--- src/rtl/ours_axi4_pkg.sv ---
// R payload field layout shared by the R-channel buffering blocks.
// Offsets are bit indices into the packed R payload {rdata, rid, rresp, rlast}.
package ours_axi4_pkg;

  localparam int unsigned RLAST       = 0;
  localparam int unsigned RRESP       = 1;
  localparam int unsigned RRESP_WIDTH = 2;
  localparam int unsigned RID         = RRESP + RRESP_WIDTH;

endpackage

--- src/rtl/ours_r_beat_mem.sv ---
// Beat storage for the R burst buffer: Depth x Width flop array.
// Ports:
//   clk_i    clock
//   we_i     write enable, stores wdata_i at waddr_i on the rising edge
//   waddr_i  write address
//   wdata_i  write data
//   raddr_i  read address (asynchronous read)
//   rdata_o  read data
module ours_r_beat_mem #(
  parameter int unsigned Depth = 16,
  parameter int unsigned Width = 64,
  parameter int unsigned AddrW = $clog2(Depth)
) (
  input  logic             clk_i,
  input  logic             we_i,
  input  logic [AddrW-1:0] waddr_i,
  input  logic [Width-1:0] wdata_i,
  input  logic [AddrW-1:0] raddr_i,
  output logic [Width-1:0] rdata_o
);

  logic [Width-1:0] mem_q [Depth];

  // No reset: contents are only ever read behind a valid occupancy count.
  always_ff @(posedge clk_i) begin
    if (we_i) begin
      mem_q[waddr_i] <= wdata_i;
    end
  end

  assign rdata_o = mem_q[raddr_i];

endmodule

--- src/rtl/ours_axi4_r_burst_buf.sv ---
// Per-source R-channel burst accumulator placed in front of an R arbiter input.
// Beats are held until the whole burst (rlast) is stored, then released back to back,
// so a slow source cannot keep the arbiter's rlast lock while dribbling beats. A burst
// longer than DEPTH switches to cut-through once storage fills, so it never deadlocks.
// Ports:
//   clk          clock
//   rst          synchronous reset, active-high
//   slave_rvld   beat valid from the source
//   slave_r      beat payload (rlast at RLAST_POSITION)
//   slave_rrdy   beat accepted when slave_rvld & slave_rrdy
//   master_rvld  beat valid toward the arbiter
//   master_r     beat payload toward the arbiter
//   master_rrdy  arbiter ready
//   clk_en       request for the upstream clock gate
module ours_axi4_r_burst_buf
  import ours_axi4_pkg::*;
#(
  parameter int unsigned BACKEND_DOMAIN = 0,
  parameter int unsigned WIDTH          = 64,
  parameter int unsigned RLAST_POSITION = RLAST,
  parameter int unsigned DEPTH          = 16
) (
  input  logic             clk,
  input  logic             rst,
  input  logic             slave_rvld,
  input  logic [WIDTH-1:0] slave_r,
  output logic             slave_rrdy,
  output logic             master_rvld,
  output logic [WIDTH-1:0] master_r,
  input  logic             master_rrdy,
  output logic             clk_en
);

  localparam int unsigned AW = $clog2(DEPTH);
  localparam int unsigned CW = AW + 1;

  logic [AW-1:0] wr_ptr_q, wr_ptr_d;
  logic [AW-1:0] rd_ptr_q, rd_ptr_d;
  logic [CW-1:0] cnt_q, cnt_d;
  logic [CW-1:0] cmpl_cnt_q, cmpl_cnt_d;
  logic          passthru_q, passthru_d;

  logic full, empty, push, pop, rlast_in, rlast_out;

  // Domain tag only matters to the clock-gate netlist, not to this logic.
  logic unused_backend_domain;
  assign unused_backend_domain = ^BACKEND_DOMAIN;

  assign full      = (cnt_q == CW'(DEPTH));
  assign empty     = (cnt_q == '0);
  assign rlast_in  = slave_r[RLAST_POSITION];
  assign rlast_out = master_r[RLAST_POSITION];

  // Ready depends only on occupancy and reset, never on master_rrdy.
  assign slave_rrdy  = ~full & ~rst;
  // Every term can only fall through a pop, so valid is stable until taken.
  assign master_rvld = ~empty & ((cmpl_cnt_q != '0) | passthru_q | full);
  assign push        = slave_rvld & slave_rrdy;
  assign pop         = master_rvld & master_rrdy;
  assign clk_en      = rst | slave_rvld | ~empty;

  always_comb begin
    wr_ptr_d   = wr_ptr_q;
    rd_ptr_d   = rd_ptr_q;
    cmpl_cnt_d = cmpl_cnt_q;
    passthru_d = passthru_q;
    cnt_d      = cnt_q + CW'(push) - CW'(pop);

    if (push) wr_ptr_d = wr_ptr_q + AW'(1);
    if (pop)  rd_ptr_d = rd_ptr_q + AW'(1);

    unique case ({push & rlast_in, pop & rlast_out})
      2'b10:   cmpl_cnt_d = cmpl_cnt_q + CW'(1);
      2'b01:   cmpl_cnt_d = cmpl_cnt_q - CW'(1);
      default: cmpl_cnt_d = cmpl_cnt_q;
    endcase

    // A pop with no complete burst stored can only come from a full buffer:
    // stream the rest of this burst until its rlast leaves.
    if (pop) begin
      if (rlast_out) begin
        passthru_d = 1'b0;
      end else if (cmpl_cnt_q == '0) begin
        passthru_d = 1'b1;
      end
    end
  end

  always_ff @(posedge clk) begin
    if (rst) begin
      wr_ptr_q   <= '0;
      rd_ptr_q   <= '0;
      cnt_q      <= '0;
      cmpl_cnt_q <= '0;
      passthru_q <= 1'b0;
    end else begin
      wr_ptr_q   <= wr_ptr_d;
      rd_ptr_q   <= rd_ptr_d;
      cnt_q      <= cnt_d;
      cmpl_cnt_q <= cmpl_cnt_d;
      passthru_q <= passthru_d;
    end
  end

  ours_r_beat_mem #(
    .Depth (DEPTH),
    .Width (WIDTH)
  ) u_mem (
    .clk_i   (clk),
    .we_i    (push),
    .waddr_i (wr_ptr_q),
    .wdata_i (slave_r),
    .raddr_i (rd_ptr_q),
    .rdata_o (master_r)
  );

endmodule

--- config.mk ---
export PLATFORM = asap7
export DESIGN_NAME = ours_axi4_r_burst_buf
export DESIGN_NICKNAME = d
export VERILOG_FILES = /design/src/rtl/ours_axi4_pkg.sv /design/src/rtl/ours_r_beat_mem.sv /design/src/rtl/ours_axi4_r_burst_buf.sv
export SDC_FILE = /design/constraint.sdc
export NUM_CORES = 1
export LEC_CHECK = 0
export BUFFER_PORTS_ARGS = -buffer_cell BUFx4_ASAP7_75t_R
export CAP_MARGIN = 20
export CORE_AREA = 3 3 35.7 35.9
export CORNER = BC
export DETAILED_ROUTE_END_ITERATION = 6
export DIE_AREA = 0 0 38.7 38.9
export PLACE_DENSITY = 0.85
export SLEW_MARGIN = 20
export SYNTH_ARGS = -nofsm -noshare
export SYNTH_HDL_FRONTEND = slang
export SYNTH_SLANG_ARGS = --single-unit
export TNS_END_PERCENT = 50
--- constraint.sdc ---
# times in ps, capacitances in fF
create_clock -name clk -period 540 [get_ports clk]
set_input_delay 108 -clock clk [delete_from_list [all_inputs] [get_ports clk]]
set_output_delay 108 -clock clk [all_outputs]
set_load 2 [all_outputs]
# Yosys cells after proc, flatten, opt, wreduce, memory -nomap -nowiden
# Memory sizes are Yosys's and may differ from the RTL's. A register that Yosys moved wholly into a read port is not among the register bits.
# Index checks and enable logic that the tools add are counted.
# Widths: inputs -> output; s select.
# totals
reg_bits	19
ram_bits	1024
in_bits	68
out_inout_bits	67
elab_cells	41
memories	1
# op_classes
add_sub_neg	6
n_eq_ne	3
muxes	7
bitwise	13
reduce_logical	6
# mem_list
memory	depth	width	read_ports	rd_clocked_by_memory_dff	write_ports	line	text
u_mem.mem_q	16	64	1	1	1	ours_r_beat_mem.sv:22	logic [Width-1:0] mem_q [Depth];
# ops
cell	n
$logic_not 5->1	2
$pmux 5 s2	1
$add 4x1->4 const B	2
$mux 4	2
$and 1x1->1	6
$add 5x1->5	1
$add 5x1->5 const B	1
$eq 5x5->1 const B	1
$reduce_bool 5->1	1
$sub 5x1->5	1
$sub 5x1->5 const B	1
$mux 1	4
$or 1x1->1	4
$reduce_bool 2->1	2
$not 1->1	3
$eq 2x1->1 const B	1
$eq 2x2->1 const B	1
$reduce_and 2->1	1

# Logic depth before layout (Yosys ltp)
# Gate-level depths: netlist of the first run.
# logic_depth
depth_word	8
mapped_depth	15
ltp_nobuf	12

# Cells and area by module
# From an unflattened synthesis of the first run, not the netlist that was laid out.
# hier_totals
hier_cells	5439
area_unflattened_um2	694.445
# modules_own_cells
mod	instances	cells_each	area_each_um2	seq_area_each_um2
ours_r_beat_mem	1	5316	677.941	298.598
ours_axi4_r_burst_buf	1	123	16.505	5.540

# Least setup slack after synthesis of the first run
# Ideal clock, no wire load.
# synth_timing
path_type	input port to flip-flop
start	in slave_rvld
end	reg cmpl_cnt_q[3]
setup_ps	7.6
arrival_time_ps	341.4
required_ps	532.4
slack_ps	191.0
path_stages	14
n_path_buf	2
path_cell_list	INVx1 AOI211x1 BUFx6f AND2x4 OR4x1 BUFx6f INVx1 FAx1 INVx1 FAx1 OR3x1 AO31x2 AND4x1 AO21x1
# synth_between
elab_chain_cells	4
word_cells_on_any_way	6
cone_classes	eq/ne: 2; mux: 1; bitwise: 2; reduce/logical: 1
# synth_rtl
item	line	text
start, declared	ours_axi4_r_burst_buf.sv:25	input logic slave_rvld,
$and 1x1->1 *	ours_axi4_r_burst_buf.sv:58	assign push = slave_rvld & slave_rrdy;
$and 1x1->1 *	ours_axi4_r_burst_buf.sv:72	unique case ({push & rlast_in, pop & rlast_out})
$eq 2x1->1 or $eq 2x2->1 (tied branches)	ours_axi4_r_burst_buf.sv:72	
$pmux 5 s2 or $reduce_bool 2->1 (tied branches)	--	
end signal, assigned	ours_axi4_r_burst_buf.sv:100	cmpl_cnt_q <= cmpl_cnt_d;
end, declared	ours_axi4_r_burst_buf.sv:40	logic [CW-1:0] cmpl_cnt_q, cmpl_cnt_d;
# Mark *: on every way between the ends. The rest lies on a longest branch, timed or not.
# A chain may end at the register's enable or synchronous reset.

==> results of run 1 <==
-- registers in the layout, indices dropped and copies added, names as in the netlist, named ones only --
register     flops
wr_ptr_q         4
cmpl_cnt_q       5
u_mem.mem_q   1024
rd_ptr_q         4
passthru_q       1
cnt_q            5
-- cells in the final DEF (no fill, tap or decap), drive strengths merged, types with 2 or more instances in the layout --
master  netlist  final
OR4           5      5
AND2         30     30
AO33          2      2
AO211         9      9
OA33          2      2
OAI21        64     64
NAND2       583    583
NOR2        903    903
INV         470    479
AOI211        9      9
XOR2          2      2
AOI21         2      2
BUF         513    315
AO21       1092   1092
OA21        194    194
XNOR2         8      8
DFFHQN     1047   1047
OA211       444    444
AO31          2      2
AND3         81     81
AND4          9      9
OR3         130    130
OR2          68     68
OR5           3      3
FA            3      3
-- what timing repair did --
item                       4_1_cts  5_1_grt
resized for setup                0        1
hold buffers                     0        0
setup endpoints to repair        0        2
setup buffers                    0        0
-- per-stage QoR --
step / hold slack [ps] / TNS (ps) / utilization / power, mW / std cells
floorplan: 43.6 / 0 / - / 6.92 / 5679
global placement: 44.7 / 0 / 0.664 / 7.47 / 5698
finish: 45.3 / -1.30 / 0.685 / 9.52 / 5791
detailed placement: 44.7 / 0 / 0.664 / 7.49 / 5698
CTS: 40.1 / 0 / 0.685 / 9.52 / 5791
global route: 42.7 / 0 / 0.685 / 9.77 / 5791
-- routing by layer --
metal  vias to the layer above  global-route usage
M5                           0              0.0174
M1                       18200                   -
M3                        2775               0.218
M2                       25200               0.272
M6                           0                   0
M7                           -                   0
M4                         192              0.0227
-- path summary, 6_finish.rpt --
path / from / end / slack (ps) / depth (start not counted)
max: flip-flop / master_r[27] / -0.8 / 6
min reg2reg: u_mem.mem_q[15][60] / u_mem.mem_q[15][60] / 45 / 2
min: u_mem.mem_q[15][60] / u_mem.mem_q[15][60] / 45 / 2
max reg2reg: flip-flop / cmpl_cnt_q[3] / 94 / 12
-- worst max-delay path, delay by kind of cell, from the launching register on --
| family | cells | cell delay [ps] |
|---|---|---|
| buf+inv | 2 | 67 |
| compound gates | 2 | 92 |
| flops | 1 | 85 |
| simple gates | 2 | 34 |
-- cells by family after synthesis --
logic type | count (synthesis) | share of synthesized area
buffers and inverters | 983 | 0.0866
AND/OR/NAND/NOR | 1813 | 0.225
XOR/XNOR | 10 | 0.00226
AO/OA/AOI/OAI | 1823 | 0.255
flip-flops | 1047 | 0.431
adder cells (fa/ha/maj) | 3 | 0.000864
-- layout make-up --
class,count,area share
multi-input combinational,3649,0.473
tap,301,0.0121
clock inverter,9,0.000905
inverter,470,0.0286
timing repair buffer,231,0.0347
sequential,1047,0.421
clock buffer,84,0.0292
-- power breakdown --
part,switching (mW),internal (mW),total [mW],leakage [nW]
registers,0.327,3.57,3.90,139
clock network,1.01,1.10,2.11,21.2
logic,1.58,1.93,3.51,320
==> out/results.ini, run 1 <==
[outcome]
run_status=finished, violations left
violations=negative setup slack

[global_routing]
grt_pass1_vias=41500
grt.overflow.total=0
grt_first_pass_wirelength_um=21900
grtUsageTotal=0.109
grt_max_degree=218

[die]
initial_core_util=0.669
io_pins=135
die_x_um=38.7
die_y_um=38.9
core_area_um2=1060
die_area_um2=1510
rows=120

[timing]
skew_ps=8.85
finalSetupViolCount=2
hold_violations=0
post-route-min-period_ps=541
max_freq_mhz=1850
rsz0062_at_grt=no
setup_slack_ps=-0.847
relSlewSlack=0.236
worstMarginPinSlew_ps=244
maxSlewViolCount=0
fin_crit_sh=1.00

[drt]
antenna_left=0
vias_per_cell=8.01
first_pass_iters=4
m3WireLength_um=6730
drc=0
wl_m4_um=1800
dr.max_layer_used=M5
wl_um=14200
post_drt_wl_per_cell_um=2.45
drt-m2-wl_um=5330
drtIter0Drc=1251
vias=46400

[synth]
synthArstFlopShare=0
synth_area_leaders=DFFHQNx1 (43%), AO21x1 (13%), NOR2x1 (11%)
yosysMostFrequentCell=AO21x1
post-synth-top-area-cell=DFFHQNx1
yosysUniqueCellTypes=38
syn-num-nets=5750
syn_inst=5679
ys_seq_elements=1047
ys_warn_count=1
synthTopCellsByCount=AO21x1 (1071), DFFHQNx1 (1047), NOR2x1 (903)
synth_top_area_share=0.431
syn_area_per_cell_um2=0.125
netlist_area_um2=708
yosysSeqAreaShare=0.431
synth_ff_type=DFFHQNx1

[finish]
finalInstanceArea_um2=725
areaGrowthSynthToFinish_pct=2.29
fillerInstances=5325
antennaDiodeCount=0
layout-drive-gt1-share=0.206
regArea_um2=305
multi_input_area_um2=343
nNetsFinal=5522

[clock_tree]
cts_made_buffers=52
cts_root_buffer=BUFx8
cts.sinks=1047
clock_latency_ps=81
htree_levels=2
clkTransAtPathRegs_ps=14
cts_tree=done
cts_buffer_depth=3

[worst_setup_path]
slowest_stage=DFFHQNx3
endpoint_kind=output port
critPathMaxStageDelay_ps=85
start_kind=flip-flop
criticalPathCategory=reg2out
path_max_fanout=217
worstPathCellList=BUFx24, OA211x2, OR3x1, AND3x1, AO21x1, BUFx4
critPathArrivalTime_ps=433
cp.required_ps=432

[power_and_ir_drop]
p_leak_nw=480
powerDensity_nw_per_um2=13100
ir_drop_v=0.00695

[placement]
post-place-ws_ps=107
port_buffers=134
place_area_um2=703
gp_congestion=0.559
dpl.hpwl_um=8230

[min_path]
hp-class=reg2reg

[flow_run]
maxCapViolations=0

Note: power is estimated with default switching activity, not from simulation.
==> inputs of run 2 (changes only) <==
--- a/config.mk
+++ b/config.mk
@@ -9,9 +9,11 @@
 export CAP_MARGIN = 20
 export CORE_AREA = 3 3 35.7 35.9
 export CORNER = BC
+export CTS_CLUSTER_DIAMETER = 5
 export DETAILED_ROUTE_END_ITERATION = 6
 export DIE_AREA = 0 0 38.7 38.9
-export PLACE_DENSITY = 0.85
+export PLACE_DENSITY = 0.95
+export REMOVE_ABC_BUFFERS = 1
 export SLEW_MARGIN = 20
 export SYNTH_ARGS = -nofsm -noshare
 export SYNTH_HDL_FRONTEND = slang
==> run 2 against run 1 <==
  * The run still ends with negative setup slack unresolved
  * Maximum frequency is 0.79% lower
  * Clock skew is 0.21 ps lower
  * Global-route usage is 0.89 points higher
  * Combinational power is 1% higher
  * Critical path type unchanged
  * Largest power group is now clock
==> out/results.ini, run 2 (synthesis gave the netlist of run 1 again) <==
[outcome]
run_status=finished, violations left  ; unchanged
violations=negative setup slack  ; unchanged

[global_routing]
grt.overflow.total=0  ; unchanged
grt_pass1_vias=44900  ; was 41500
grt_first_pass_wirelength_um=23600  ; was 21900 um
grtUsageTotal=0.118  ; was 0.109
grt_max_degree=132  ; was 218

[finish]
largest_register_ffs=1024  ; unchanged
fillerInstances=4173  ; was 5325
layout-drive-gt1-share=0.225  ; was 0.206
post-route-util=0.723  ; was 0.685
max_flop_register=u_mem.mem_q  ; unchanged
antennaDiodeCount=0  ; unchanged
final_common_cell=AO21x1  ; unchanged
layout_common_cells=AO21x1 (1071), DFFHQNx1 (1043), NOR2x1 (902)  ; unchanged
top_regs=u_mem.mem_q (1024), cmpl_cnt_q (5), cnt_q (5)  ; unchanged
nNetsFinal=5589  ; was 5522
areaGrowthSynthToFinish_pct=8.09  ; was 2.29%

[timing]
fin_tns_setup_ps=-9.19  ; was -1.30 ps
post-route-min-period_ps=545  ; was 541 ps
relSlewSlack=0.0625  ; was 0.236
max_freq_mhz=1830  ; was 1850 MHz
fin_crit_sh=1.01  ; was 1.00
rsz0062_at_grt=no  ; unchanged
worstMarginPinSlew_ps=300  ; was 244 ps
finalSetupViolCount=2  ; unchanged
maxSlewViolCount=0  ; unchanged
setup_slack_ps=-5.18  ; was -0.847 ps
skew_ps=8.64  ; was 8.85 ps
hold_violations=0  ; unchanged

[die]
die_x_um=38.7  ; unchanged
rows=120  ; unchanged
die_y_um=38.9  ; unchanged
core_area_um2=1060  ; unchanged
die_area_um2=1510  ; unchanged
io_pins=135  ; unchanged
initial_core_util=0.669  ; unchanged

[drt]
drc=0  ; unchanged
wl_um=15300  ; was 14200 um
post_drt_wl_per_cell_um=2.58  ; was 2.45 um
vias_per_cell=8.26  ; was 8.01
first_pass_iters=4  ; unchanged
vias=48900  ; was 46400
antenna_left=0  ; unchanged
drtIter0Drc=1288  ; was 1251

[clock_tree]
clkTransAtPathRegs_ps=9  ; was 14 ps
cts_root_buffer=BUFx8  ; unchanged
clock_latency_ps=91  ; was 81 ps
htree_levels=4  ; was 2
cts_resized=0  ; unchanged
cts_buffer_depth=3  ; unchanged
cts_tree=done  ; unchanged
cts.sinks=1047  ; unchanged
cts_made_buffers=130  ; was 52
holdBufCountCts=0  ; unchanged

[power_and_ir_drop]
power.total_mw=12.0  ; was 9.52 mW
p_leak_nw=516  ; was 480 nW
powerDensity_nw_per_um2=15600  ; was 13100 nW/um^2
ir_drop_v=0.00940  ; was 0.00695 V

[worst_setup_path]
endpoint_kind=output port  ; unchanged
cp.required_ps=432  ; about the same
critPathArrivalTime_ps=437  ; was 433 ps
criticalPathCategory=reg2out  ; unchanged
path_max_fanout=99  ; was 217
start_kind=flip-flop  ; unchanged

[placement]
port_buffers=134  ; unchanged
gp_congestion=0.561  ; was 0.559
dpl.hpwl_um=8300  ; was 8230 um

[min_path]
hp-class=in2reg  ; was reg2reg

[flow_run]
maxCapViolations=0  ; unchanged

-- run 2: power breakdown --
group	total, mW	leakage (nW)	internal, mW	switching [mW]
clock network	4.47	60.1	2.93	1.55
registers	3.93	139	3.60	0.332
logic	3.56	318	1.94	1.62
total	12.0	516	8.46	3.50
-- run 2: worst paths after layout --
path	startpoint	endpoint	slack, ps	depth (start not counted)
setup / recovery	flip-flop	master_r[14]	-5	6
hold / removal	rst	passthru_q	43	3
setup reg to reg	flip-flop	cmpl_cnt_q[3]	101	12
hold reg to reg	u_mem.mem_q[15][4]	u_mem.mem_q[15][4]	45	2
-- run 2: timing repair --
item / CTS / global route
endpoints found under the hold margin: 0 / 0
endpoints found under the setup margin: 0 / 4
setup buffers: 0 / 1
-- run 2: area by class of cell --
class,instances,area [um^2],area share
multi-input cells,3649,343,0.448
clock buffers,186,54.4,0.0711
flip-flops and latches,1047,305,0.399
repair buffers,220,23.6,0.0309
clock inverters,53,9.94,0.0130
well taps,301,8.78,0.0115
inverters,470,20.7,0.0270
-- run 2: through the flow --
stage | cell area [um^2] | std cells | setup slack, ps | hold WS, ps
finish | 766 | 5926 | -5.18 | 43.4
global route | 766 | 5926 | 17.9 | 37.6
CTS | 765 | 5925 | 18.7 | 34.8
detailed placement | 701 | 5686 | 86.9 | 44.8
global placement | 701 | 5686 | 91.6 | 44.9
floorplan | 668 | 5166 | -2119 | 43.6
-- run 2: worst max-delay path: stages (launching register included) --
cell and delay, ps:
DFFHQNx3 80, BUFx6f 32, OA211x2 67, OA21x2 20
AO21x1 17, AO21x1 15, BUFx4 20
-- run 2: metal layers --
| layer | GRT usage | up-vias | routed length, um |
|---|---|---|---|
| M1 | - | 18400 | - |
| M4 | 0.0273 | 355 | 2170 |
| M3 | 0.250 | 3869 | 7720 |
| M6 | 0 | 0 | 0 |
| M7 | 0 | - | 0 |
| M2 | 0.267 | 26300 | 5000 |
| M5 | 0.0262 | 0 | 434 |
==> inputs of run 3 (changes only) <==
--- a/config.mk
+++ b/config.mk
@@ -14,6 +14,7 @@
 export DIE_AREA = 0 0 38.7 38.9
 export PLACE_DENSITY = 0.95
 export REMOVE_ABC_BUFFERS = 1
+export SETUP_SLACK_MARGIN = 20.0
 export SLEW_MARGIN = 20
 export SYNTH_ARGS = -nofsm -noshare
 export SYNTH_HDL_FRONTEND = slang
==> run 3 against run 2 <==
  * The flow finishes with violations (max-slew violations, negative setup slack)
  * Sequential cell count did not move
  * Clock skew fell by 0.41 ps
  * Non-clock buffer count did not move
  * Setup slack got worse by 39 ps
  * Critical path depth did not move
  * Hold slack got worse by 0.17 ps
  * Die area did not move
  * Power barely moved
  * Global-route usage did not move
  * Register-to-register slack improved by 7 ps
  * Wire length barely moved
  * Largest cell class unchanged
==> out/results.ini, run 3 (synthesis gave the netlist of run 1 again) <==
[clock_tree]
clock_latency_ps=91  ; about the same
cts_buffer_depth=3  ; unchanged
cts.sinks=1047  ; unchanged
cts_root_buffer=BUFx8  ; unchanged
cts_made_buffers=130  ; unchanged
cts_tree=done  ; unchanged
holdBufCountCts=0  ; unchanged
htree_levels=4  ; unchanged
clkTransAtPathRegs_ps=9  ; about the same

[placement]
dpl.cell_count=5686  ; unchanged
port_buffers=134  ; unchanged
dpl.hpwl_um=8300  ; unchanged
place_area_um2=701  ; unchanged
gp_congestion=0.561  ; unchanged

[outcome]
violations=max-slew violations, negative setup slack  ; was negative setup slack
run_status=finished, violations left  ; unchanged

[timing]
rsz0062_at_grt=no  ; unchanged
skew_ps=8.24  ; was 8.64 ps
maxSlewViolCount=50  ; was 0
max_freq_mhz=1710  ; was 1830 MHz
finalSetupViolCount=6  ; was 2
worstMarginPinSlew_ps=386  ; was 300 ps
relSlewSlack=-0.206  ; was 0.0625
post-route-min-period_ps=584  ; was 545 ps
fin_crit_sh=1.08  ; was 1.01
setup_slack_ps=-43.8  ; was -5.18 ps
hold_slack_ps=43.3  ; was 43.4 ps
hold_violations=0  ; unchanged
fin_tns_setup_ps=-237  ; was -9.19 ps

[global_routing]
grt_pass1_vias=44900  ; unchanged
use_m3=0.250  ; unchanged
use_m4=0.0273  ; unchanged
grtUsageTotal=0.118  ; unchanged
grt_first_pass_wirelength_um=23600  ; unchanged
grt.overflow.total=0  ; unchanged
top_usage_layer=M2  ; unchanged
grt_max_degree=132  ; unchanged
use_m2=0.267  ; unchanged

[finish]
fillerInstances=4173  ; unchanged
final_common_cell=AO21x1  ; unchanged
nNetsFinal=5589  ; unchanged
finalInstanceArea_um2=766  ; about the same
areaGrowthSynthToFinish_pct=8.09  ; about the same
antennaDiodeCount=0  ; unchanged
largest_register_ffs=1024  ; unchanged
top_regs=u_mem.mem_q (1024), cmpl_cnt_q (5), cnt_q (5)  ; unchanged
layout-drive-gt1-share=0.225  ; unchanged
max_flop_register=u_mem.mem_q  ; unchanged
instances_no_fill=5926  ; unchanged
layout_common_cells=AO21x1 (1071), DFFHQNx1 (1043), NOR2x1 (902)  ; unchanged

[worst_setup_path]
reg2reg_slack_ps=109  ; was 101 ps
rr_endpoint=cmpl_cnt_q[3]  ; unchanged
cp.required_ps=432  ; about the same
start_kind=flip-flop  ; unchanged
criticalPathCategory=reg2out  ; unchanged
critPathArrivalTime_ps=476  ; was 437 ps
rr_worst_depth=12  ; unchanged
path_max_fanout=99  ; unchanged
endpoint_kind=output port  ; unchanged

[power_and_ir_drop]
power.total_mw=12.0  ; about the same
powerDensity_nw_per_um2=15600  ; about the same
p_leak_nw=516  ; about the same
ir_drop_v=0.00941  ; was 0.00940 V

[drt]
drtIter0Drc=1326  ; was 1288
first_pass_iters=6  ; was 4
drt-m2-wl_um=4990  ; was 5000 um
m3WireLength_um=7710  ; was 7720 um
antenna_left=0  ; unchanged
post_drt_wl_per_cell_um=2.59  ; was 2.58 um
drc=0  ; unchanged
wl_um=15300  ; about the same
vias=49000  ; was 48900
vias_per_cell=8.27  ; was 8.26
wl_m4_um=2180  ; was 2170 um

[die]
rows=120  ; unchanged
initial_core_util=0.669  ; unchanged
die_y_um=38.9  ; unchanged
core_area_um2=1060  ; unchanged
die_area_um2=1510  ; unchanged
io_pins=135  ; unchanged
die_x_um=38.7  ; unchanged

[min_path]
holdPathEnd=passthru_q  ; unchanged
hp-start=rst  ; unchanged
holdPathStages=3  ; unchanged
hp-class=in2reg  ; unchanged

[flow_run]
maxCapViolations=0  ; unchanged

## run 3: cell count changes in the layout (fill, tap and decap cells not counted)
cell	delta
INVx5	+1
INVx4	-1
## run 3: worst max-delay path, stage by stage (launching register included)
cell	delay [ps]
DFFHQNx3	80
BUFx6f	34
OA211x2	76
OR3x1	22
AND3x1	13
AO21x1	16
BUFx4	20
## run 3: power by group
group	total (mW)	switching [mW]	internal [mW]
registers	3.93	0.333	3.60
clock network	4.47	1.55	2.93
logic	3.56	1.62	1.94
## run 3: layout make-up
class	instances	area [um^2]	area share
inverters	470	20.7	0.0270
clock buffers	186	54.4	0.0711
clock inverters	53	9.94	0.0130
flip-flops and latches	1047	305	0.399
well taps	301	8.78	0.0115
repair buffers	220	23.6	0.0309
multi-input cells	3649	343	0.448
## run 3: worst max-delay path by stage
stage                          from       endpoint  slack [ps]  cells past startpoint
final                     flip-flop   master_r[51]         -44                      6
after global routing      flip-flop    master_r[5]          23                      6
after CTS                 flip-flop    master_r[5]          29                      6
after detailed placement  flip-flop  cmpl_cnt_q[3]          87                     12
after global placement    flip-flop  cmpl_cnt_q[3]          92                     12
after floorplan           flip-flop   master_r[54]       -2119                      5
## run 3: metal layers
layer / part of all wire / up-vias
M7: 0.000065 / -
M6: 0.00020 / 2
M5: 0.029 / 4
M4: 0.14 / 390
M3: 0.50 / 3867
M2: 0.33 / 26400
M1: - / 18400
## run 3: repair_timing
action                     CTS  global route
setup buffers                0             1
setup endpoints to repair    2            17
pin swaps                    0             1
resized for setup            1             0
## run 3: per-stage QoR
stage | utilization | setup WS, ps
final | 0.723 | -43.8
after global routing | 0.723 | 22.7
after CTS | 0.723 | 28.5
after detailed placement | 0.662 | 86.9
after global placement | 0.662 | 91.6
after floorplan | - | -2119
